The PDK used here is IHP SG13G2 with a modified .lib file: the timing, capacitance and power values were changed, while the .lef, .gds and wire RC files are unchanged. All results below are for the modified .lib, and differ from what the original PDK gives.

===== src/rtl/approx_pkg.sv =====
`default_nettype none
// approx_pkg -- shared defaults, k-clamp helper and stage-1 payload type (rev 1.0)
package approx_pkg;

  localparam int W_DEF     = 16;
  localparam int P_MAX_DEF = 8;
  localparam int MAX_W     = 64;

  // Fields are sized for the widest legal operand; unused upper bits stay zero.
  typedef struct packed {
    logic [MAX_W-1:0] y_lo;
    logic             carry;
    logic [MAX_W-1:0] a_hi;
    logic [MAX_W-1:0] b_hi;
  } s1_payload_t;

  function automatic int clamp_k(input int k, input int p_max);
    return (k > p_max) ? p_max : k;
  endfunction

endpackage
`default_nettype wire


===== src/rtl/approx_seg.sv =====
`default_nettype none
// approx_seg -- combinational segment adder: bits below k are OR-approximated, the rest ripple exactly (rev 1.0)
module approx_seg
  import approx_pkg::*;
#(
  parameter int WIDTH = 8,
  parameter int KW    = 4
) (
  input  logic [WIDTH-1:0] a,
  input  logic [WIDTH-1:0] b,
  input  logic [KW-1:0]    k,
  input  logic             cin,
  output logic [WIDTH-1:0] sum,
  output logic             cout
);

  always_comb begin
    logic c;
    c   = cin;
    sum = '0;
    for (int i = 0; i < WIDTH; i++) begin
      if (i < int'(k)) begin
        // Approximated bit: no carry chain, but the last one seeds the exact part.
        sum[i] = a[i] | b[i];
        c      = a[i] & b[i];
      end else begin
        sum[i] = a[i] ^ b[i] ^ c;
        c      = (a[i] & b[i]) | (c & (a[i] ^ b[i]));
      end
    end
    cout = c;
  end

endmodule
`default_nettype wire


===== src/rtl/approx_adder_pipe.sv =====
`default_nettype none
// approx_adder_pipe -- two-stage approximate adder with valid/ready handshakes (rev 1.0)
// Optional error statistics (err_abs, err_acc, stats_clr) when APPROX_ERR_STATS_EN is defined.
module approx_adder_pipe
  import approx_pkg::*;
#(
  parameter int  W     = W_DEF,
  parameter int  P_MAX = P_MAX_DEF,
  parameter int  SPLIT = W / 2,
  localparam int KW    = $clog2(W + 1)
) (
  input  logic          clk,
  input  logic          rst,
  input  logic          in_valid,
  output logic          in_ready,
  input  logic [W-1:0]  a,
  input  logic [W-1:0]  b,
  input  logic [KW-1:0] approx_k,
  output logic          out_valid,
  input  logic          out_ready,
  output logic [W:0]    y,
`ifdef APPROX_ERR_STATS_EN
  output logic [W:0]    err_abs,
  output logic [31:0]   err_acc,
  input  logic          stats_clr,
`endif
  output logic [15:0]   tx_cnt
);

  localparam int HW = W - SPLIT;

  logic          s1_valid;
  logic          s2_adv;
  logic          out_hs;
  logic [KW-1:0] k_eff;
  s1_payload_t   s1_d;
  s1_payload_t   s1_q;
  logic [SPLIT-1:0] lo_sum;
  logic          lo_cout;
  logic [HW-1:0] hi_sum;
  logic          hi_cout;
  logic [W:0]    y_next;
  logic          unused_pad;

  // Stage 1 can only advance together with stage 2, so in_ready never looks at in_valid.
  assign s2_adv   = !out_valid || out_ready;
  assign in_ready = !s1_valid || s2_adv;
  assign out_hs   = out_valid && out_ready;

  assign k_eff = KW'(clamp_k(int'(approx_k), P_MAX));

  approx_seg #(.WIDTH(SPLIT), .KW(KW)) u_seg_lo (
    .a    (a[SPLIT-1:0]),
    .b    (b[SPLIT-1:0]),
    .k    (k_eff),
    .cin  (1'b0),
    .sum  (lo_sum),
    .cout (lo_cout)
  );

  always_comb begin
    s1_d       = '0;
    s1_d.y_lo  = MAX_W'(lo_sum);
    s1_d.carry = lo_cout;
    s1_d.a_hi  = MAX_W'(a[W-1:SPLIT]);
    s1_d.b_hi  = MAX_W'(b[W-1:SPLIT]);
  end

  always_ff @(posedge clk) begin
    if (rst) begin
      s1_valid <= 1'b0;
      s1_q     <= '0;
    end else if (in_ready) begin
      s1_valid <= in_valid;
      if (in_valid) s1_q <= s1_d;
    end
  end

  // Upper segment is always exact; k never reaches past SPLIT.
  approx_seg #(.WIDTH(HW), .KW(1)) u_seg_hi (
    .a    (s1_q.a_hi[HW-1:0]),
    .b    (s1_q.b_hi[HW-1:0]),
    .k    (1'b0),
    .cin  (s1_q.carry),
    .sum  (hi_sum),
    .cout (hi_cout)
  );

  assign y_next     = {hi_cout, hi_sum, s1_q.y_lo[SPLIT-1:0]};
  assign unused_pad = ^{s1_q.y_lo[MAX_W-1:SPLIT], s1_q.a_hi[MAX_W-1:HW], s1_q.b_hi[MAX_W-1:HW]};

  always_ff @(posedge clk) begin
    if (rst) begin
      out_valid <= 1'b0;
      y         <= '0;
    end else if (s2_adv) begin
      out_valid <= s1_valid;
      if (s1_valid) y <= y_next;
    end
  end

  always_ff @(posedge clk) begin
    if (rst)         tx_cnt <= '0;
    else if (out_hs) tx_cnt <= tx_cnt + 16'd1;
  end

`ifdef APPROX_ERR_STATS_EN
  localparam int AW = ((W + 1 > 32) ? W + 1 : 32) + 1;

  logic [W:0]    exact_s1;
  logic [W:0]    err_next;
  logic [AW-1:0] acc_sum;
  logic [AW-1:0] clr_val;

  function automatic logic [31:0] sat32(input logic [AW-1:0] v);
    return (v > AW'(32'hFFFF_FFFF)) ? 32'hFFFF_FFFF : v[31:0];
  endfunction

  always_ff @(posedge clk) begin
    if (rst)                        exact_s1 <= '0;
    else if (in_valid && in_ready)  exact_s1 <= {1'b0, a} + {1'b0, b};
  end

  assign err_next = (exact_s1 >= y_next) ? (exact_s1 - y_next) : (y_next - exact_s1);

  always_ff @(posedge clk) begin
    if (rst)                       err_abs <= '0;
    else if (s2_adv && s1_valid)   err_abs <= err_next;
  end

  assign acc_sum = AW'(err_acc) + AW'(err_abs);
  assign clr_val = out_hs ? AW'(err_abs) : '0;

  always_ff @(posedge clk) begin
    if (rst)            err_acc <= '0;
    else if (stats_clr) err_acc <= sat32(clr_val);
    else if (out_hs)    err_acc <= sat32(acc_sum);
  end
`else
  // Without statistics only the approximate datapath exists.
`endif

endmodule
`default_nettype wire


===== config.mk =====
export PLATFORM = ihp-sg13g2
export DESIGN_NAME = approx_adder_pipe
export DESIGN_NICKNAME = d
export VERILOG_FILES = /design/src/rtl/approx_pkg.sv /design/src/rtl/approx_seg.sv /design/src/rtl/approx_adder_pipe.sv
export SDC_FILE = /design/constraint.sdc
export NUM_CORES = 1
export LEC_CHECK = 0
export BUFFER_PORTS_ARGS = -buffer_cell sg13g2_buf_2
export CAP_MARGIN = 10
export CORE_MARGIN = 20
export CORE_UTILIZATION = 25
export DETAILED_ROUTE_END_ITERATION = 10
export LIB_FILES = /design/modified/sg13g2_stdcell_typ_1p20V_25C.lib
export SETUP_SLACK_MARGIN = 0.1
export SYNTH_ARGS = -nofsm -noshare
export SYNTH_HDL_FRONTEND = slang
export SYNTH_HIERARCHICAL = 1
export SYNTH_SLANG_ARGS = --single-unit

===== constraint.sdc =====
create_clock -name clk -period 3.29 [get_ports clk]
set_input_delay 0 -clock clk [delete_from_list [all_inputs] [get_ports clk]]
set_output_delay 0 -clock clk [all_outputs]
set_load 0.02 [all_outputs]

===== ihp-sg13g2_excerpts/config.mk =====
# From ihp-sg13g2/config.mk (excerpt)
# A value set with ?= is a default, which the design's own settings replace.
export DONT_USE_CELLS += \
sg13g2_lgcp_1 \
sg13g2_sighold \
sg13g2_slgcp_1 \
sg13g2_dfrbp_2
export IO_PLACER_V ?= Metal2
export IO_PLACER_H ?= Metal3
export CORE_MARGIN ?= 17.5
export PLACE_DENSITY ?= 0.65
export MIN_ROUTING_LAYER    ?= Metal2
export MAX_ROUTING_LAYER    ?= Metal5

===== ihp-sg13g2_excerpts/tech.lef =====
# From ihp-sg13g2/lef/sg13g2_tech.lef (excerpt)
LAYER Metal1
  TYPE ROUTING ;
  DIRECTION HORIZONTAL ;
  PITCH 0.42 ;
  WIDTH 0.16 ;
END Metal1
LAYER Metal2
  TYPE ROUTING ;
  DIRECTION VERTICAL ;
  PITCH 0.48 ;
  WIDTH 0.20 ;
END Metal2
LAYER Metal3
  TYPE ROUTING ;
  DIRECTION HORIZONTAL ;
  PITCH 0.42 ;
  WIDTH 0.20 ;
END Metal3
LAYER Metal4
  TYPE ROUTING ;
  DIRECTION VERTICAL ;
  PITCH 0.48 ;
  WIDTH 0.20 ;
END Metal4
LAYER Metal5
  TYPE ROUTING ;
  DIRECTION HORIZONTAL ;
  PITCH 0.42 ;
  WIDTH 0.20 ;
END Metal5
# From ihp-sg13g2/lef/sg13g2_stdcell.lef (excerpt)
SITE CoreSite
  CLASS CORE ;
  SIZE 0.48 BY 3.78 ;
END CoreSite

===== ihp-sg13g2_excerpts/setRC.tcl =====
# From ihp-sg13g2/setRC.tcl (excerpt)
# Resistance in kohm and capacitance in pF, per um of wire. Final timing uses extracted values instead.
set_layer_rc -layer Metal2 -resistance 2.53519E-03 -capacitance 1.69121E-04
set_layer_rc -layer Metal3 -resistance 1.54329E-03 -capacitance 1.82832E-04
set_layer_rc -layer Metal4 -resistance 6.31424E-04 -capacitance 1.66454E-04
set_layer_rc -layer Metal5 -resistance 6.84051E-04 -capacitance 8.57431E-05
set_wire_rc -signal -resistance 2.07259E-03 -capacitance 1.73072E-04
set_wire_rc -clock -resistance 2.48603E-03 -capacitance 1.44812E-04

===== ihp-sg13g2_excerpts/modified/cells.lib =====
/* modified .lib: these are not the original PDK's values */
/* Excerpt of the modified library that the flow read. It holds, for a selection of cell families,
   the type with the most instances after synthesis of the first run. It also covers part of the
   worst setup path after layout of the first run. Delay tables are given for some arcs of that
   path, cut to the rows and columns near its slews and loads. Of an arc's conditions, only those
   that set its delay on the path are kept. Further tables are examples, with their first few index
   points only. Other cells, attributes and tables are omitted. */
/* /design/modified/sg13g2_stdcell_typ_1p20V_25C.lib (modified) */
library (sg13g2_stdcell_typ_1p20V_25C) {
  delay_model : table_lookup;
  capacitive_load_unit (1,pf);
  leakage_power_unit : "1pW";
  time_unit : "1ns";
  voltage_unit : "1V";
  input_threshold_pct_fall : 50;
  input_threshold_pct_rise : 50;
  nom_voltage : 1.2;
  output_threshold_pct_fall : 50;
  output_threshold_pct_rise : 50;
  slew_lower_threshold_pct_fall : 20;
  slew_lower_threshold_pct_rise : 20;
  slew_upper_threshold_pct_fall : 80;
  slew_upper_threshold_pct_rise : 80;
  power_lut_template (POWER_7x7ds1) {
    variable_1 : input_transition_time;
    variable_2 : total_output_net_capacitance;
  }
  lu_table_template (TIMING_DELAY_7x7ds1) {
    variable_1 : input_net_transition;
    variable_2 : total_output_net_capacitance;
  }
  power_lut_template (passive_POWER_7x1ds1) {
    variable_1 : input_transition_time;
  }
  cell (sg13g2_a21oi_1) {
    area : 9.072;
    cell_leakage_power : 72.1205;
    pin (Y) {
      direction : "output";
      function : "!((A1*A2)+B1)";
      timing () {
        related_pin : "A1";
        timing_sense : negative_unate;
        timing_type : combinational;
        cell_rise (TIMING_DELAY_7x7ds1) {
          index_1 ("0.0186, 0.0966");
          index_2 ("0.001, 0.0234");
          values ( \
            "0.0445647, 0.169768", \
            "0.0690154, 0.200604" \
          );
        }
      }
      internal_power () {
        related_pin : "B1";
        rise_power (POWER_7x7ds1) {
          index_1 ("0.0186, 0.0966");
          index_2 ("0.001, 0.0234");
          values ( \
            "0.00119058, 0.00142813", \
            "0.00115902, 0.00129601" \
          );
        }
      }
    }
    pin (A1) {
      direction : "input";
      capacitance : 0.0037674;
    }
    pin (A2) {
      direction : "input";
      capacitance : 0.00381186;
    }
    pin (B1) {
      direction : "input";
      capacitance : 0.00359786;
    }
  }
  cell (sg13g2_and2_1) {
    area : 9.072;
    cell_leakage_power : 100.455;
    pin (X) {
      direction : "output";
      function : "(A*B)";
    }
    pin (A) {
      direction : "input";
      capacitance : 0.00320363;
    }
    pin (B) {
      direction : "input";
      capacitance : 0.00319551;
    }
  }
  cell (sg13g2_and3_1) {
    area : 12.7008;
    pin (X) {
      direction : "output";
      function : "(A*B*C)";
      timing () {
        related_pin : "A";
        timing_sense : positive_unate;
        timing_type : combinational;
        cell_fall (TIMING_DELAY_7x7ds1) {
          index_1 ("0.0966, 0.174");
          index_2 ("0.001, 0.0234");
          values ( \
            "0.0703343, 0.113625", \
            "0.0868035, 0.131326" \
          );
        }
      }
    }
    pin (A) {
      direction : "input";
      capacitance : 0.00319501;
    }
    pin (B) {
      direction : "input";
      capacitance : 0.00316816;
    }
    pin (C) {
      direction : "input";
      capacitance : 0.00317832;
    }
  }
  cell (sg13g2_buf_2) {
    area : 9.072;
    cell_leakage_power : 156.129;
    pin (X) {
      direction : "output";
      function : "A";
      timing () {
        related_pin : "A";
        timing_sense : positive_unate;
        timing_type : combinational;
        cell_fall (TIMING_DELAY_7x7ds1) {
          index_1 ("0.0186, 0.0966, 0.174");
          index_2 ("0.001, 0.0468");
          values ( \
            "0.0714258, 0.143405", \
            "0.113875, 0.187374", \
            "0.141783, 0.217511" \
          );
        }
      }
    }
    pin (A) {
      direction : "input";
      capacitance : 0.00238353;
    }
  }
  cell (sg13g2_dfrbpq_1) {
    area : 48.9888;
    cell_leakage_power : 433.939;
    pin (Q) {
      direction : "output";
      function : "IQ";
      timing () {
        related_pin : "CLK";
        timing_sense : non_unate;
        timing_type : rising_edge;
        cell_rise (TIMING_DELAY_7x7ds1) {
          index_1 ("0.0186, 0.0966");
          index_2 ("0.001, 0.0234");
          values ( \
            "0.168817, 0.23928", \
            "0.209394, 0.280478" \
          );
        }
      }
    }
    pin (CLK) {
      direction : "input";
      capacitance : 0.00304665;
      internal_power () {
        rise_power (passive_POWER_7x1ds1) {
          index_1 ("0.0186, 0.0966, 0.174");
          values ( \
            "0.00850604, 0.00820859, 0.00822891" \
          );
        }
      }
    }
    pin (D) {
      direction : "input";
      capacitance : 0.00156158;
    }
    pin (RESET_B) {
      direction : "input";
      capacitance : 0.00559533;
    }
    ff (IQ,IQN) {
      clear : "RESET_B'";
      clocked_on : "CLK";
      next_state : "D";
    }
  }
  cell (sg13g2_inv_1) {
    area : 5.4432;
    cell_leakage_power : 65.5233;
    pin (Y) {
      direction : "output";
      function : "!(A)";
      timing () {
        related_pin : "A";
        timing_sense : negative_unate;
        timing_type : combinational;
        cell_fall (TIMING_DELAY_7x7ds1) {
          index_1 ("0.174, 0.3294");
          index_2 ("0.001, 0.0234");
          values ( \
            "0.0388132, 0.116959", \
            "0.0492554, 0.156187" \
          );
        }
      }
    }
    pin (A) {
      direction : "input";
      capacitance : 0.00358431;
    }
  }
  cell (sg13g2_mux2_1) {
    area : 18.144;
    cell_leakage_power : 229.095;
    pin (X) {
      direction : "output";
      function : "(!S*A0)+(S*A1)";
      timing () {
        related_pin : "A0";
        timing_sense : positive_unate;
        timing_type : combinational;
        cell_rise (TIMING_DELAY_7x7ds1) {
          index_1 ("0.0186, 0.0966");
          index_2 ("0.001, 0.0234, 0.039");
          values ( \
            "0.0785401, 0.148746, 0.192875", \
            "0.113845, 0.184382, 0.228606" \
          );
        }
      }
    }
    pin (A0) {
      direction : "input";
      capacitance : 0.00342008;
    }
    pin (A1) {
      direction : "input";
      capacitance : 0.00354807;
    }
    pin (S) {
      direction : "input";
      capacitance : 0.00621188;
    }
  }
  cell (sg13g2_nand2_1) {
    area : 7.2576;
    cell_leakage_power : 61.7467;
    pin (Y) {
      direction : "output";
      function : "!(A*B)";
      timing () {
        related_pin : "A";
        timing_sense : negative_unate;
        timing_type : combinational;
        cell_fall (TIMING_DELAY_7x7ds1) {
          index_1 ("0.0966, 0.174, 0.3294");
          index_2 ("0.001, 0.0234, 0.039");
          values ( \
            "0.0561071, 0.175535, 0.243988", \
            "0.0697191, 0.21327, 0.286401", \
            "0.088334, 0.272584, 0.358378" \
          );
        }
      }
      internal_power () {
        related_pin : "B";
        rise_power (POWER_7x7ds1) {
          index_1 ("0.0186, 0.0966");
          index_2 ("0.001, 0.0234");
          values ( \
            "0.0012468, 0.0013411", \
            "0.00114929, 0.00125409" \
          );
        }
      }
    }
    pin (A) {
      direction : "input";
      capacitance : 0.00277049;
    }
    pin (B) {
      direction : "input";
      capacitance : 0.002859;
    }
  }
  cell (sg13g2_nor2_1) {
    area : 7.2576;
    cell_leakage_power : 65.5096;
    pin (Y) {
      direction : "output";
      function : "!(A+B)";
    }
    pin (A) {
      direction : "input";
      capacitance : 0.00349678;
    }
    pin (B) {
      direction : "input";
      capacitance : 0.00335692;
    }
  }
  cell (sg13g2_nor4_2) {
    area : 21.7728;
    pin (Y) {
      direction : "output";
      function : "!(A+B+C+D)";
      timing () {
        related_pin : "A";
        timing_sense : negative_unate;
        timing_type : combinational;
        cell_rise (TIMING_DELAY_7x7ds1) {
          index_1 ("0.0186, 0.0966");
          index_2 ("0.001, 0.0468");
          values ( \
            "0.141229, 0.490365", \
            "0.173558, 0.523392" \
          );
        }
      }
    }
    pin (A) {
      direction : "input";
      capacitance : 0.00662271;
    }
    pin (B) {
      direction : "input";
      capacitance : 0.00657473;
    }
    pin (C) {
      direction : "input";
      capacitance : 0.00652287;
    }
    pin (D) {
      direction : "input";
      capacitance : 0.00636407;
    }
  }
  cell (sg13g2_o21ai_1) {
    area : 9.072;
    cell_leakage_power : 144.37;
    pin (Y) {
      direction : "output";
      function : "!((A1+A2)*B1)";
      timing () {
        related_pin : "B1";
        timing_sense : negative_unate;
        timing_type : combinational;
        when : "(!A1 * A2)";
        cell_fall (TIMING_DELAY_7x7ds1) {
          index_1 ("0.3294, 0.6408");
          index_2 ("0.001, 0.0234");
          values ( \
            "0.0971277, 0.318397", \
            "0.120259, 0.413736" \
          );
        }
      }
    }
    pin (A1) {
      direction : "input";
      capacitance : 0.003911;
    }
    pin (A2) {
      direction : "input";
      capacitance : 0.0038751;
    }
    pin (B1) {
      direction : "input";
      capacitance : 0.00372317;
    }
  }
  cell (sg13g2_or3_1) {
    area : 12.7008;
    cell_leakage_power : 103.635;
    pin (X) {
      direction : "output";
      function : "(A+B+C)";
      timing () {
        related_pin : "A";
        timing_sense : positive_unate;
        timing_type : combinational;
        cell_rise (TIMING_DELAY_7x7ds1) {
          index_1 ("0.0186, 0.0966");
          index_2 ("0.001, 0.0234");
          values ( \
            "0.050354, 0.103114", \
            "0.0822448, 0.135312" \
          );
        }
      }
    }
    pin (A) {
      direction : "input";
      capacitance : 0.00324279;
    }
    pin (B) {
      direction : "input";
      capacitance : 0.00315954;
    }
    pin (C) {
      direction : "input";
      capacitance : 0.00300385;
    }
  }
  cell (sg13g2_tiehi) {
    area : 7.2576;
    cell_leakage_power : 35.4203;
    pin (L_HI) {
      direction : "output";
      function : "1";
    }
  }
  cell (sg13g2_xnor2_1) {
    area : 14.5152;
    cell_leakage_power : 146.075;
    pin (Y) {
      direction : "output";
      function : "!(A^B)";
      timing () {
        related_pin : "A";
        timing_sense : non_unate;
        timing_type : combinational;
        cell_rise (TIMING_DELAY_7x7ds1) {
          index_1 ("0.0186, 0.0966, 0.174");
          index_2 ("0.001, 0.0234, 0.039");
          values ( \
            "0.0446048, 0.15286, 0.226605", \
            "0.067189, 0.179238, 0.253281", \
            "0.0812187, 0.202021, 0.276703" \
          );
        }
      }
    }
    pin (A) {
      direction : "input";
      capacitance : 0.00719589;
    }
    pin (B) {
      direction : "input";
      capacitance : 0.00651304;
    }
  }
}

# results with the modified .lib
**Word-level counts from Yosys, hierarchy flattened**

Cells that the tools add are included.

- Multiplexer cells: 16
- Add/subtract/negate cells: 1
- Magnitude comparators: 9
- Bitwise gates (word level): 85
- Reductions and logical operators: 7

Operators with widths:

| kind | number |
|---|---|
| 1-bit AND | 31 |
| 1-bit bitwise XOR | 31 |
| 1-bit bitwise OR | 23 |
| 3-bit by 5-bit < comparator with 1-bit output (first input constant) | 4 |
| 16-bit by 1-bit adder with 16-bit output (second input constant) | 1 |
| 1-bit 2-to-1 mux | 15 |
| 1-bit by 5-bit < comparator with 1-bit output (first input constant) | 2 |
| 2-bit by 5-bit < comparator with 1-bit output (first input constant) | 2 |
| 5-bit by 4-bit greater-than comparator with 1-bit output (second input constant) | 1 |
| 5-bit 2-to-1 mux | 1 |
| 2-bit AND reduction | 2 |
| 1-bit zero test | 2 |
| 1-bit logical OR | 2 |
| 1-bit logical AND | 1 |

- Input bits: 41
- Register bits after elaboration: 60
- Logic and storage cells: 126

**Longest topological paths before layout**

Gate-level depths: netlist of the first run.

- Word-level depth: 22
- Depth in mapped cells: 14
- Depth with buffers taken out: 14

**Modules after synthesis**

Netlist of the first run, hierarchy kept.

By module, submodules not included:

| module | area each (sq um) | instances | cells an instance |
|---|---|---|---|
| approx_adder_pipe | 4,857.1 | 1 | 281 |
| approx_seg at u_seg_lo | 1,061.1 | 1 | 113 |
| approx_seg at u_seg_hi | 660.4 | 1 | 64 |

**Least setup slack after synthesis of the first run**

OpenSTA, ideal clock, no wires.

- Path type: input to register
- Start point: input approx_k[4]
- End point: register s1_q[136] (netlist name)
- Required time: 3.152 ns
- Arrival time: 2.200 ns
- Stages on the path: 14
- Setup slack: 0.952 ns
- Buffers on the path: 0
- Path through: nor2_1 -> inv_1 -> nor4_2 -> o21ai_1 -> nor3_1 -> a22oi_1 -> a221oi_1 -> o21ai_1 -> and3_1 -> o21ai_1 -> a22oi_1 -> nor4_2 -> nand2_1 -> a21oi_1

- Longest elaborated chain between the ends: 21
- Elaborated cells between the ends (all ways): 27
- Those cells by class: order compare: 8; mux: 8; bitwise: 11

Ends and longest elaborated chain:

| element | line | RTL |
|---|---|---|
| start: declaration | approx_adder_pipe.sv:18 | `input logic [KW-1:0] approx_k,` |
| 5-bit by 4-bit greater-than comparator with 1-bit output (*) | approx_pkg.sv:18 | `return (k > p_max) ? p_max : k;` |
| 5-bit 2-to-1 mux (*) | approx_pkg.sv:18 |  |
| via k_eff[3] | approx_adder_pipe.sv:35 | `logic [KW-1:0] k_eff;` |
| 1-bit by 5-bit < comparator with 1-bit output | approx_seg.sv:22 | `if (i < int'(k)) begin` |
| 1-bit 2-to-1 mux | approx_seg.sv:22 |  |
| 1-bit AND | approx_seg.sv:28 | `c = (a[i] & b[i]) \| (c & (a[i] ^ b[i]));` |
| 1-bit bitwise OR | approx_seg.sv:28 |  |
| 1-bit 2-to-1 mux | approx_seg.sv:22 |  |
| [... 7 more ...] | -- |  |
| 1-bit bitwise OR | approx_seg.sv:28 |  |
| 1-bit 2-to-1 mux | approx_seg.sv:22 |  |
| 1-bit AND | approx_seg.sv:28 |  |
| 1-bit bitwise OR | approx_seg.sv:28 |  |
| 1-bit 2-to-1 mux | approx_seg.sv:22 |  |
| 1-bit bitwise XOR | approx_seg.sv:27 | `sum[i] = a[i] ^ b[i] ^ c;` |
| 1-bit 2-to-1 mux (*) | approx_seg.sv:22 |  |
| via lo_sum[7] | approx_adder_pipe.sv:38 | `logic [SPLIT-1:0] lo_sum;` |
| end signal: assignment | approx_adder_pipe.sv:72 | `s1_q <= '0;` |
| end signal: assignment | approx_adder_pipe.sv:75 | `if (in_valid) s1_q <= s1_d;` |
| end: declaration | approx_adder_pipe.sv:37 | `s1_payload_t s1_q;` |

Mark *: on every way through the listed nets, which the timed path passes. The rest lies on a longest branch.
A chain may end at the register's enable or synchronous reset.

**Final worst setup path of the first run**

Same ends and word-level chain as after synthesis.

**The excerpt's cells in the synthesized netlist of the first run**

Cells by type:

| cell | number | area of all instances (sq um) |
|---|---|---|
| nand2_1 | 109 | 791.1 |
| a21oi_1 | 62 | 562.5 |
| dfrbpq_1 | 60 | 2,939.3 |
| nor2_1 | 30 | 217.7 |
| o21ai_1 | 29 | 263.1 |
| xnor2_1 | 18 | 261.3 |
| inv_1 | 18 | 98.0 |
| and2_1 | 15 | 136.1 |
| buf_2 | 10 | 90.7 |
| or3_1 | 8 | 101.6 |
| nor4_2 | 3 | 65.3 |
| mux2_1 | 1 | 18.1 |
| and3_1 | 1 | 12.7 |
| tiehi | 1 | 7.3 |
| other types (21) | 93 | 1,013.8 |
| total | 458 | 6,578.6 |

**Worst setup path after layout of the first run, arc by arc**

Extracted parasitics: loads include the wires, and delays are computed at the effective capacitance, not at the whole load.

- Path type: input to register
- Input arrival: 0.0000 ns

Arcs:

| cell | timing arc | transitions | input wire delay (ns) | input transition (ns) | output load (pF) | arc delay (ns) | output arrival (ns) |
|---|---|---|---|---|---|---|---|
| buf_2 | A -> X | fall -> fall | 0.0000 | 0.0001 | 0.0041 | 0.0662 | 0.0662 |
| nor2_1 | A -> Y | fall -> rise | 0.0000 | 0.0226 | 0.0167 | 0.1719 | 0.2381 |
| inv_1 | A -> Y | rise -> fall | 0.0001 | 0.1954 | 0.0218 | 0.1164 | 0.3546 |
| nor4_2 | B -> Y | fall -> rise | 0.0002 | 0.0930 | 0.0254 | 0.3526 | 0.7073 |
| o21ai_1 | B1 -> Y | rise -> fall | 0.0005 | 0.3341 | 0.0149 | 0.2356 | 0.9434 |
| nor3_1 | C -> Y | fall -> rise | 0.0002 | 0.1957 | 0.0163 | 0.3213 | 1.2649 |
| a22oi_1 | A2 -> Y | rise -> fall | 0.0001 | 0.3166 | 0.0084 | 0.1628 | 1.4278 |
| a221oi_1 | B1 -> Y | fall -> rise | 0.0001 | 0.1017 | 0.0209 | 0.2893 | 1.7172 |
| o21ai_1 | A1 -> Y | rise -> fall | 0.0003 | 0.3010 | 0.0130 | 0.2309 | 1.9484 |
| and3_1 | A -> X | fall -> fall | 0.0001 | 0.1581 | 0.0075 | 0.0963 | 2.0448 |
| o21ai_1 | A2 -> Y | fall -> rise | 0.0000 | 0.0275 | 0.0186 | 0.2368 | 2.2816 |
| a22oi_1 | A2 -> Y | rise -> fall | 0.0003 | 0.2679 | 0.0076 | 0.1469 | 2.4288 |
| nor4_2 | A -> Y | fall -> rise | 0.0000 | 0.0914 | 0.0036 | 0.1914 | 2.6203 |
| nand2_1 | A -> Y | rise -> fall | 0.0000 | 0.1258 | 0.0047 | 0.0825 | 2.7029 |
| a21oi_1 | A1 -> Y | fall -> rise | 0.0000 | 0.0594 | 0.0022 | 0.0641 | 2.7670 |

- Arrival time: 2.7670 ns
- Required time: 3.4862 ns
- Setup slack: 0.7192 ns

# results with the modified .lib
==> flow_summary.ini, run 1 <==
[status]
status = complete, but fails checks
violations = fanout limit

[setup_path]
cp_cell_sequence = buf_2 > nor2_1 > inv_1 > nor4_2 > o21ai_1 > nor3_1 > a22oi_1 > a221oi_1 > o21ai_1 > and3_1 > o21ai_1 > a22oi_1 > nor4_2 > nand2_1 > a21oi_1
path_class = in2reg
crit_path_start_kind = input pin
r2r_start = s1_q[0]
reg2reg_to = y[16]
r2r_cells = 9
cp-end-kind = flop
reg2reg_slack_ns = 1.46
worst_ep_required_time_ns = 3.49
cp_num_buf_inv = 2
cp_max_fo = 5
cp_top_family = compound AO/OA/AOI/OAI gates
crit_top_cell = o21ai_1
slowest_delay_ns = 0.35
arrival_ns = 2.77
crit_slowest_cell = nor4_2

[sta]
hold_viol_final = 0
worst_clock_skew_ns = 0.006482
fin_hold_ws_ns = 0.02074
rsz0062_at_grt = no
fmax_ghz = 0.3890
drv_fanout = 1
drv_slew = 0
period_share = 0.7814
period_minus_slack_ns = 2.571
finalSetupViolCount = 0
slew_headroom = 0.8190
fin_ws_ns = 0.7192
worst_pin_slew_ns = 0.4539
tns_ns = 0

[global_routing]
grt_overflow = 0
grt_pass1_wl_um = 21800
first_global_vias = 3547
antenna_found_initial = 0
grt.total_usage = 0.04676
grt_max_degree = 17

[worst_hold_path]
hp-class = in2reg
holdCritStartpoint = a[5]
holdPathEnd = s1_q[134]
hold_depth = 5

[power]
p_int_mw = 1.256
vdd_drop_max_mv = 9.070
pwr-share-clk = 0.424
p_total_mw = 1.637
comb_power_share = 0.087
power_switching_mw = 0.3799
p_leak_nw = 685.9
switching_share = 0.2321
power.density_nw_per_um2 = 183.1
sequentialPowerShare = 0.489

[die]
dieArea_um2 = 40890
start_util = 0.2562
num_tap_cells = 0
die_h_um = 202.2
boundaryPins = 76
die_w_um = 202.2
row_count = 42
core_um2 = 25680

[detailed_routing]
drt_iter0_drc = 126
dr_total_vias = 3402
vias_per_cell = 5.258
wire_per_inst_um = 21.22
drc = 0
metal2_length_um = 7681
antenna_left = 0
dr_wl_metal3_um = 5791
drtPass1Iterations = 4
wl_um = 13730
wl_metal4_um = 244

[cts]
clk_pin_slew_worst_paths_ns = 0.03
cts_buffer_depth = 2
cts_made_buffers = 17
cts_resized = 0
clkLatencyLatePin_ns = 0.34
cts_tree = done
htreeDepth = 4
clock-sinks = 60
root_buffer = buf_8

[synth]
ys_top_cells_by_count = nand2_1, a21oi_1, dfrbpq_1
ys_ff_latch = 60
synth_comb_area_leader = simple AND/OR/NAND/NOR gates
avgSynthCellArea_um2 = 14.36
netlist_area_um2 = 6579
synth_warnings = 5
synth_top_cell_by_area = dfrbpq_1
synth.area.top_cells = dfrbpq_1, nand2_1, a21oi_1
synthSimpleGateAreaFrac = 0.2882
syn_inst = 458
synthMuxAreaShare = 0.002758
synth_compound_area_frac = 0.1585
synthFlopType = dfrbpq_1
synth-xor-area-share = 0.06399
yosysSeqAreaShare = 0.4468
synth_top_area_frac = 0.4468
yosysMostFrequentCell = nand2_1
synthDistinctLibCells = 35

[place]
gp_congestion = 0.5267
placed_area_um2 = 7742
hpwl_um = 10840
portBuffers = 75
dpl_worst_slack_ns = 0.4708

[flow_run]
drv_cap = 0

[finish]
design_area_um2 = 8941
fillCellCount = 1739
syn_to_final_growth_pct = 35.91
diodes = 0
drive_gt1_frac = 0.1638
fin_nets = 686
-- layout make-up --
class / instances / area (µm²) / area share
Multi-Input combinational cell: 360 / 3378 / 0.3778
Sequential cell: 60 / 2939 / 0.3287
Timing Repair Buffer: 119 / 1217 / 0.1362
Clock buffer: 21 / 807.4 / 0.09030
Tie cell: 69 / 500.8 / 0.05601
Inverter: 18 / 97.98 / 0.01096
-- tightest hold or removal path: stages --
cell     delay, ns
buf_2         0.09
inv_1         0.05
a22oi_1       0.08
nand2_1       0.05
a21oi_1       0.05
-- layer usage --
metal	track usage	share of wire	vias to the layer above
Metal5	0	0.0010	-
Metal4	0.0008583	0.018	2
Metal3	0.07200	0.42	36
Metal2	0.1196	0.56	1454
Metal1	-	-	1910
-- flip-flops by register name, summed over array words and instances (netlist names) --
signal and flops:
s1_q 25, y 17, tx_cnt 16, out_valid 1
s1_valid 1
-- power by group through the flow --
| stage | logic, mW | clock network [mW] | registers [mW] |
|---|---|---|---|
| floorplan | 0.0851 | 0 | 0.809 |
| global placement | 0.130 | 0 | 0.807 |
| detailed placement | 0.131 | 0 | 0.808 |
| CTS | 0.142 | 0.713 | 0.800 |
| global route | 0.164 | 0.741 | 0.803 |
| finish | 0.143 | 0.694 | 0.800 |
-- repair_timing --
action | in CTS | in global routing
setup buffers | 0 | 0
hold endpoints to repair | 26 | 0
hold buffers | 24 | 0
-- kinds of logic (layout without fill, tap and decap cells) --
family / Yosys count / in the layout
buffers and inverters: 36 / 158
AND/OR/NAND/NOR: 221 / 221
XOR/XNOR: 29 / 29
other: 2 / 69
flip-flops: 60 / 60
AO/OA/AOI/OAI: 109 / 109
multiplexers: 1 / 1
-- per-stage QoR --
step,util,cells
global route,0.3482,647
detailed placement,0.3015,602
global placement,0.3015,602
CTS,0.3482,647
floorplan,-,525
finish,0.3482,647
-- worst max path at each step --
stage,from,endpoint,slack (ns),cells past startpoint
5_1_grt,approx_k[4],s1_q[136],0.44,15
6_report,approx_k[4],s1_q[136],0.72,15
4_1_cts,approx_k[4],s1_q[136],0.81,15
3_3_place_gp,approx_k[4],s1_q[136],0.64,15
3_5_place_dp,approx_k[4],s1_q[136],0.47,15
2_1_floorplan,approx_k[4],s1_q[136],0.95,14
-- layout by cell type, fill, tap and decap left out, types with 2 or more instances in the layout --
cell | Yosys | routed
or2_1 | 5 | 5
xor2_1 | 11 | 11
dlygate4sd3_1 | 0 | 24
nor3_1 | 8 | 8
tiehi | 1 | 60
and4_1 | 4 | 4
buf_2 | 10 | 75
a221oi_1 | 4 | 4
nor4_1 | 2 | 2
and2_1 | 15 | 15
a22oi_1 | 11 | 11
buf_4 | 0 | 4
xnor2_1 | 18 | 18
a21o_1 | 2 | 2
nand4_1 | 7 | 7
nand2b_1 | 3 | 3
nand3b_1 | 3 | 3
buf_16 | 0 | 16
o21ai_1 | 29 | 29
nor2b_1 | 5 | 5
dfrbpq_1 | 60 | 60
nand3_1 | 11 | 11
inv_1 | 18 | 18
nand2_2 | 3 | 3
a21oi_1 | 62 | 62
nor2_1 | 30 | 30
nand2_1 | 109 | 109
tielo | 1 | 9
nor4_2 | 3 | 3
buf_1 | 8 | 20
or3_1 | 8 | 8
(Power assumes the default switching activity.)
==> run 2: changes to the inputs <==
Clock period 3.29 ns to 2.4 ns, I/O delays scaled along.
# results with the modified .lib
==> flow_summary.ini, run 2 (same netlist as run 1, synthesis figures left out) <==
[place]
gp_congestion = 0.5158
portBuffers = 75
placed_area_um2 = 7782
hpwl_um = 10660

[cts]
root_buffer = buf_8
cts_buffer_depth = 2
cts_resized = 0
clk_pin_slew_worst_paths_ns = 0.03
clock-sinks = 60
cts_tree = done
clkLatencyLatePin_ns = 0.34
htreeDepth = 4
cts_made_buffers = 17

[finish]
design_area_um2 = 8981
largest_reg_flops = 25
reg_top3 = s1_q (25), y (17), tx_cnt (16)
most-common-layout-cells = nand2_1, buf_2, a21oi_1
drive_gt1_frac = 0.1672
fin_nets = 691
syn_to_final_growth_pct = 36.51
multiInputGateArea_um2 = 3389
diodes = 0
mostFrequentLayoutCell = nand2_1
fillCellCount = 1687
largest_register = s1_q
seq_area_um2 = 2939

[die]
num_tap_cells = 0
core_um2 = 25680
start_util = 0.2562
dieArea_um2 = 40890
row_count = 42
boundaryPins = 76
die_h_um = 202.2
die_w_um = 202.2

[detailed_routing]
antenna_left = 0
wl_um = 13380
drt_iter0_drc = 105
drtPass1Iterations = 4
dr_total_vias = 3385
vias_per_cell = 5.192
drc = 0
wire_per_inst_um = 20.52

[global_routing]
grt_overflow = 0
grt.total_usage = 0.04507
first_global_vias = 3502
grt_max_degree = 17
antenna_found_initial = 0
grt_pass1_wl_um = 21070

[setup_path]
cp-end-kind = flop
cp_max_fo = 4
cp_cell_sequence = buf_2 > nor2_2 > inv_1 > nor4_2 > o21ai_1 > buf_1 > nor3_2 > a22oi_1 > a221oi_1 > o21ai_1 > and3_1 > o21ai_1 > a22oi_1 > nor4_2 > nand2_1 > a21oi_1
arrival_ns = 2.19
path_class = in2reg
crit_path_start_kind = input pin
slowest_delay_ns = 0.23
crit_slowest_cell = a221oi_1
worst_ep_required_time_ns = 2.60
crit_top_cell = o21ai_1

[power]
power.density_nw_per_um2 = 249.6
vdd_drop_max_mv = 5.332
p_leak_nw = 691.4

[sta]
tns_ns = 0
hold_viol_final = 0
period_minus_slack_ns = 1.988
drv_slew = 0
rsz0062_at_grt = no
worst_clock_skew_ns = 0.02024
fmax_ghz = 0.5031
worst_pin_slew_ns = 0.4520
slew_headroom = 0.8197
finalSetupViolCount = 0
drv_fanout = 1
period_share = 0.8282

[worst_hold_path]
hp-class = in2reg

[flow_run]
drv_cap = 0

[status]
status = complete, but fails checks
violations = fanout limit
[run 2: cell types whose count changed in the layout (fill, tap and decap cells not counted), sizes merged]
cell / previous run / this run
buf: 116 / 122
dlygate4sd3: 24 / 23
[run 2: path summary, 6_finish.rpt]
kind / startpoint / end / slack, ns / cells after the start
worst max-delay path: approx_k[4] / s1_q[136] / 0.41 / 16
worst min-delay path: b[4] / s1_q[133] / 0.02 / 5
worst max register to register: s1_q[0] / y[16] / 0.60 / 9
worst min register to register: s1_q[135] / y[6] / 0.31 / 2
[run 2: through the flow]
stage                     cells  hold slack [ns]    util  power (mW)  worst slack, ns
after global routing        652         0.006044  0.3497       2.345           0.1122
after global placement      606           0.1680  0.3030       1.286           0.1055
after floorplan             525           0.1009       -       1.226           0.1113
final                       652          0.01601  0.3497       2.242           0.4122
after CTS                   649         0.007382  0.3485       2.268           0.3445
after detailed placement    606           0.1636  0.3030       1.288         0.002302
[run 2: per-layer routing]
layer,global-route usage,vias to the layer above,routed length (µm)
Metal1,-,1918,-
Metal2,0.1111,1444,7446
Metal3,0.07325,23,5823
Metal4,0,0,109
Metal5,0,-,0
[run 2: layout make-up]
class | instances | share of cell area
clock buffers | 21 | 0.08990
multi-input cells | 360 | 0.3774
tie cells | 69 | 0.05576
inverters | 18 | 0.01091
flip-flops and latches | 60 | 0.3273
repair buffers | 124 | 0.1388
[run 2: worst max-delay path, delay by kind of cell]
kind / cells / cell delay [ns]
AO/OA/AOI/OAI: 7 / 1.07
buffers and inverters: 3 / 0.28
AND/OR/NAND/NOR: 6 / 0.83
[run 2: power by group]
group | total, mW | switching, mW | internal, mW
Sequential | 1.10 | 0.0207 | 1.08
Combinational | 0.195 | 0.130 | 0.0648
Clock | 0.950 | 0.367 | 0.582
Total | 2.24 | 0.518 | 1.72
[run 2: repair_timing]
item,4_1_cts,5_1_grt
endpoints found under the hold margin,24,1
hold buffers,22,1
endpoints found under the setup margin,0,1
setup buffers,0,2
==> run 3: changes to the inputs <==
Settings changed: ABC_AREA from default to 1.
Clock period 2.4 ns to 1.7 ns, I/O delays scaled along.
# results with the modified .lib
==> flow_summary.ini, run 3 <==
[sta]
drv_slew = 0
finalSetupViolCount = 0
hold_viol_final = 0
period_share = 0.8567
worst_clock_skew_ns = 0.002605
worst_pin_slew_ns = 0.3145
period_minus_slack_ns = 1.456
slew_headroom = 0.8746
drv_fanout = 1
fin_hold_ws_ns = 0.05913
fmax_ghz = 0.6866
rsz0062_at_grt = no
tns_ns = 0

[setup_path]
cp-end-kind = flop
worst_ep_required_time_ns = 1.90
cp_max_fo = 3
crit_path_start_kind = flop
startpoint = s1_q[65]
arrival_ns = 1.66
r2r_start = s1_q[65]
path_class = reg2reg

[die]
start_util = 0.2612
die_h_um = 193.6
num_tap_cells = 0
boundaryPins = 76
dieArea_um2 = 37460
core_um2 = 22570
row_count = 39
die_w_um = 193.6

[finish]
largest_reg_flops = 25
final_util = 0.3652
fillCellCount = 1470
mostFrequentLayoutCell = buf_2
largest_register = s1_q
instances_no_fill = 590
drive_gt1_frac = 0.2390
reg_top3 = s1_q (25), y (17), tx_cnt (16)
fin_nets = 629
most-common-layout-cells = buf_2, inv_1, dfrbpq_1, tiehi, a21oi_1
diodes = 0
syn_to_final_growth_pct = 39.83

[synth]
ys_ff_latch = 60
synth_top_area_frac = 0.4986
synth_warnings = 5
avgSynthCellArea_um2 = 14.81
synthDistinctLibCells = 30
syn_inst = 398
synthFlopType = dfrbpq_1
synth_top_cell_by_area = dfrbpq_1
synth.area.top_cells = dfrbpq_1, a21oi_1, o21ai_1
netlist_area_um2 = 5895
yosysMostFrequentCell = inv_1
yosysSeqAreaShare = 0.4986
ys_top_cells_by_count = inv_1, dfrbpq_1, a21oi_1

[cts]
clock-sinks = 60
clk_pin_slew_worst_paths_ns = 0.03
cts_resized = 0
cts_hold_buf = 18
htreeDepth = 4
root_buffer = buf_8
cts_made_buffers = 17
cts_tree = done
post-cts-setup-buffers = 0
cts_buffer_depth = 2
clkLatencyLatePin_ns = 0.34

[power]
p_leak_nw = 602.5
power_switching_mw = 0.7550
vdd_drop_max_mv = 6.437
pwr-share-clk = 0.420
comb_power_share = 0.092
switching_share = 0.2355
p_total_mw = 3.206
p_int_mw = 2.450
power.density_nw_per_um2 = 388.9
sequentialPowerShare = 0.489

[detailed_routing]
antenna_left = 0
vias_per_cell = 4.858
wire_per_inst_um = 19.87
drtPass1Iterations = 4
dr_total_vias = 2866
wl_um = 11730
drc = 0
drt_iter0_drc = 143

[worst_hold_path]
hp-class = in2reg
holdCritStartpoint = a[7]

[flow_run]
drv_cap = 0

[global_routing]
grt_max_degree = 17
first_global_vias = 2973
grt_pass1_wl_um = 18500
antenna_found_initial = 0
grt_overflow = 0
grt.total_usage = 0.04417

[place]
gp_congestion = 0.5019
hpwl_um = 9334
portBuffers = 75
placed_cells = 551

[status]
status = complete, but fails checks
violations = fanout limit
==> run 3: changes by cell type after synthesis, sizes merged, moves of 11 or more <==
| cell | previous run | this run |
|---|---|---|
| nand2 | 112 | 50 |
| inv | 18 | 65 |
| xnor2 | 18 | 6 |
| o21ai | 29 | 47 |
| a22oi | 11 | 0 |
==> run 3: layout make-up <==
class,instances,area (µm²),area share
tie cells,66,479.0,0.05811
repair buffers,121,1183,0.1435
flip-flops and latches,60,2939,0.3566
multi-input cells,257,2478,0.3007
clock buffers,21,807.4,0.09795
inverters,65,355.6,0.04314
==> run 3: routing by layer <==
layer / vias to the layer above / part of all wire / global-route usage / wire [µm]
Metal1: 1642 / - / - / -
Metal2: 1202 / 0.56 / 0.1125 / 6597
Metal3: 22 / 0.43 / 0.06891 / 4988
Metal4: 0 / 0.012 / 0 / 139
Metal5: - / 0 / 0 / 0
==> run 3: stage by stage <==
step           worst slack (ns)  area, µm²
2_1_floorplan            0.1394       6359
5_1_grt                  0.1054       8243
6_report                 0.2436       8243
3_5_place_dp           -0.01007       7141
3_3_place_gp            0.05646       7141
4_1_cts                  0.2213       8243
==> run 3: worst paths after layout <==
path	end	slack [ns]	depth (start not counted)
hold reg to reg	y[9]	0.30	2
setup reg to reg	y[15]	0.24	16
hold / removal	s1_q[128]	0.06	5
setup / recovery	y[15]	0.24	16
==> run 3: power by group through the flow <==
| stage | clock (mW) | combinational (mW) | sequential, mW |
|---|---|---|---|
| 2_1_floorplan | 0 | 0.175 | 1.59 |
| 3_3_place_gp | 0 | 0.275 | 1.58 |
| 3_5_place_dp | 0 | 0.281 | 1.58 |
| 4_1_cts | 1.38 | 0.297 | 1.57 |
| 5_1_grt | 1.43 | 0.338 | 1.57 |
| 6_report | 1.34 | 0.294 | 1.57 |
==> run 3: critical path, cell delays in order (launching register included) <==
cell and delay (ns):
dfrbpq_1 0.23, xor2_1 0.12, nand3_1 0.13, nand2_2 0.07, nand2_2 0.05, nand2_2 0.05, nand2_2 0.05, nand2_2 0.05
nand2_2 0.05, nand2_2 0.05, nand2_2 0.05, nand2_2 0.05, nand2_2 0.05, nand2_2 0.06, xnor2_1 0.08, o21ai_1 0.10
a21oi_1 0.07
==> run 3: logic make-up (layout without fill, tap and decap cells) <==
family          after synthesis  after routing  share of synthesized area
compound gates              103            103                     0.1600
xor+xnor                     20             20                    0.04925
buf+inv                      79            207                    0.07849
flops                        60             60                     0.4986
other cells                   2             66                   0.002462
simple gates                134            134                     0.2111
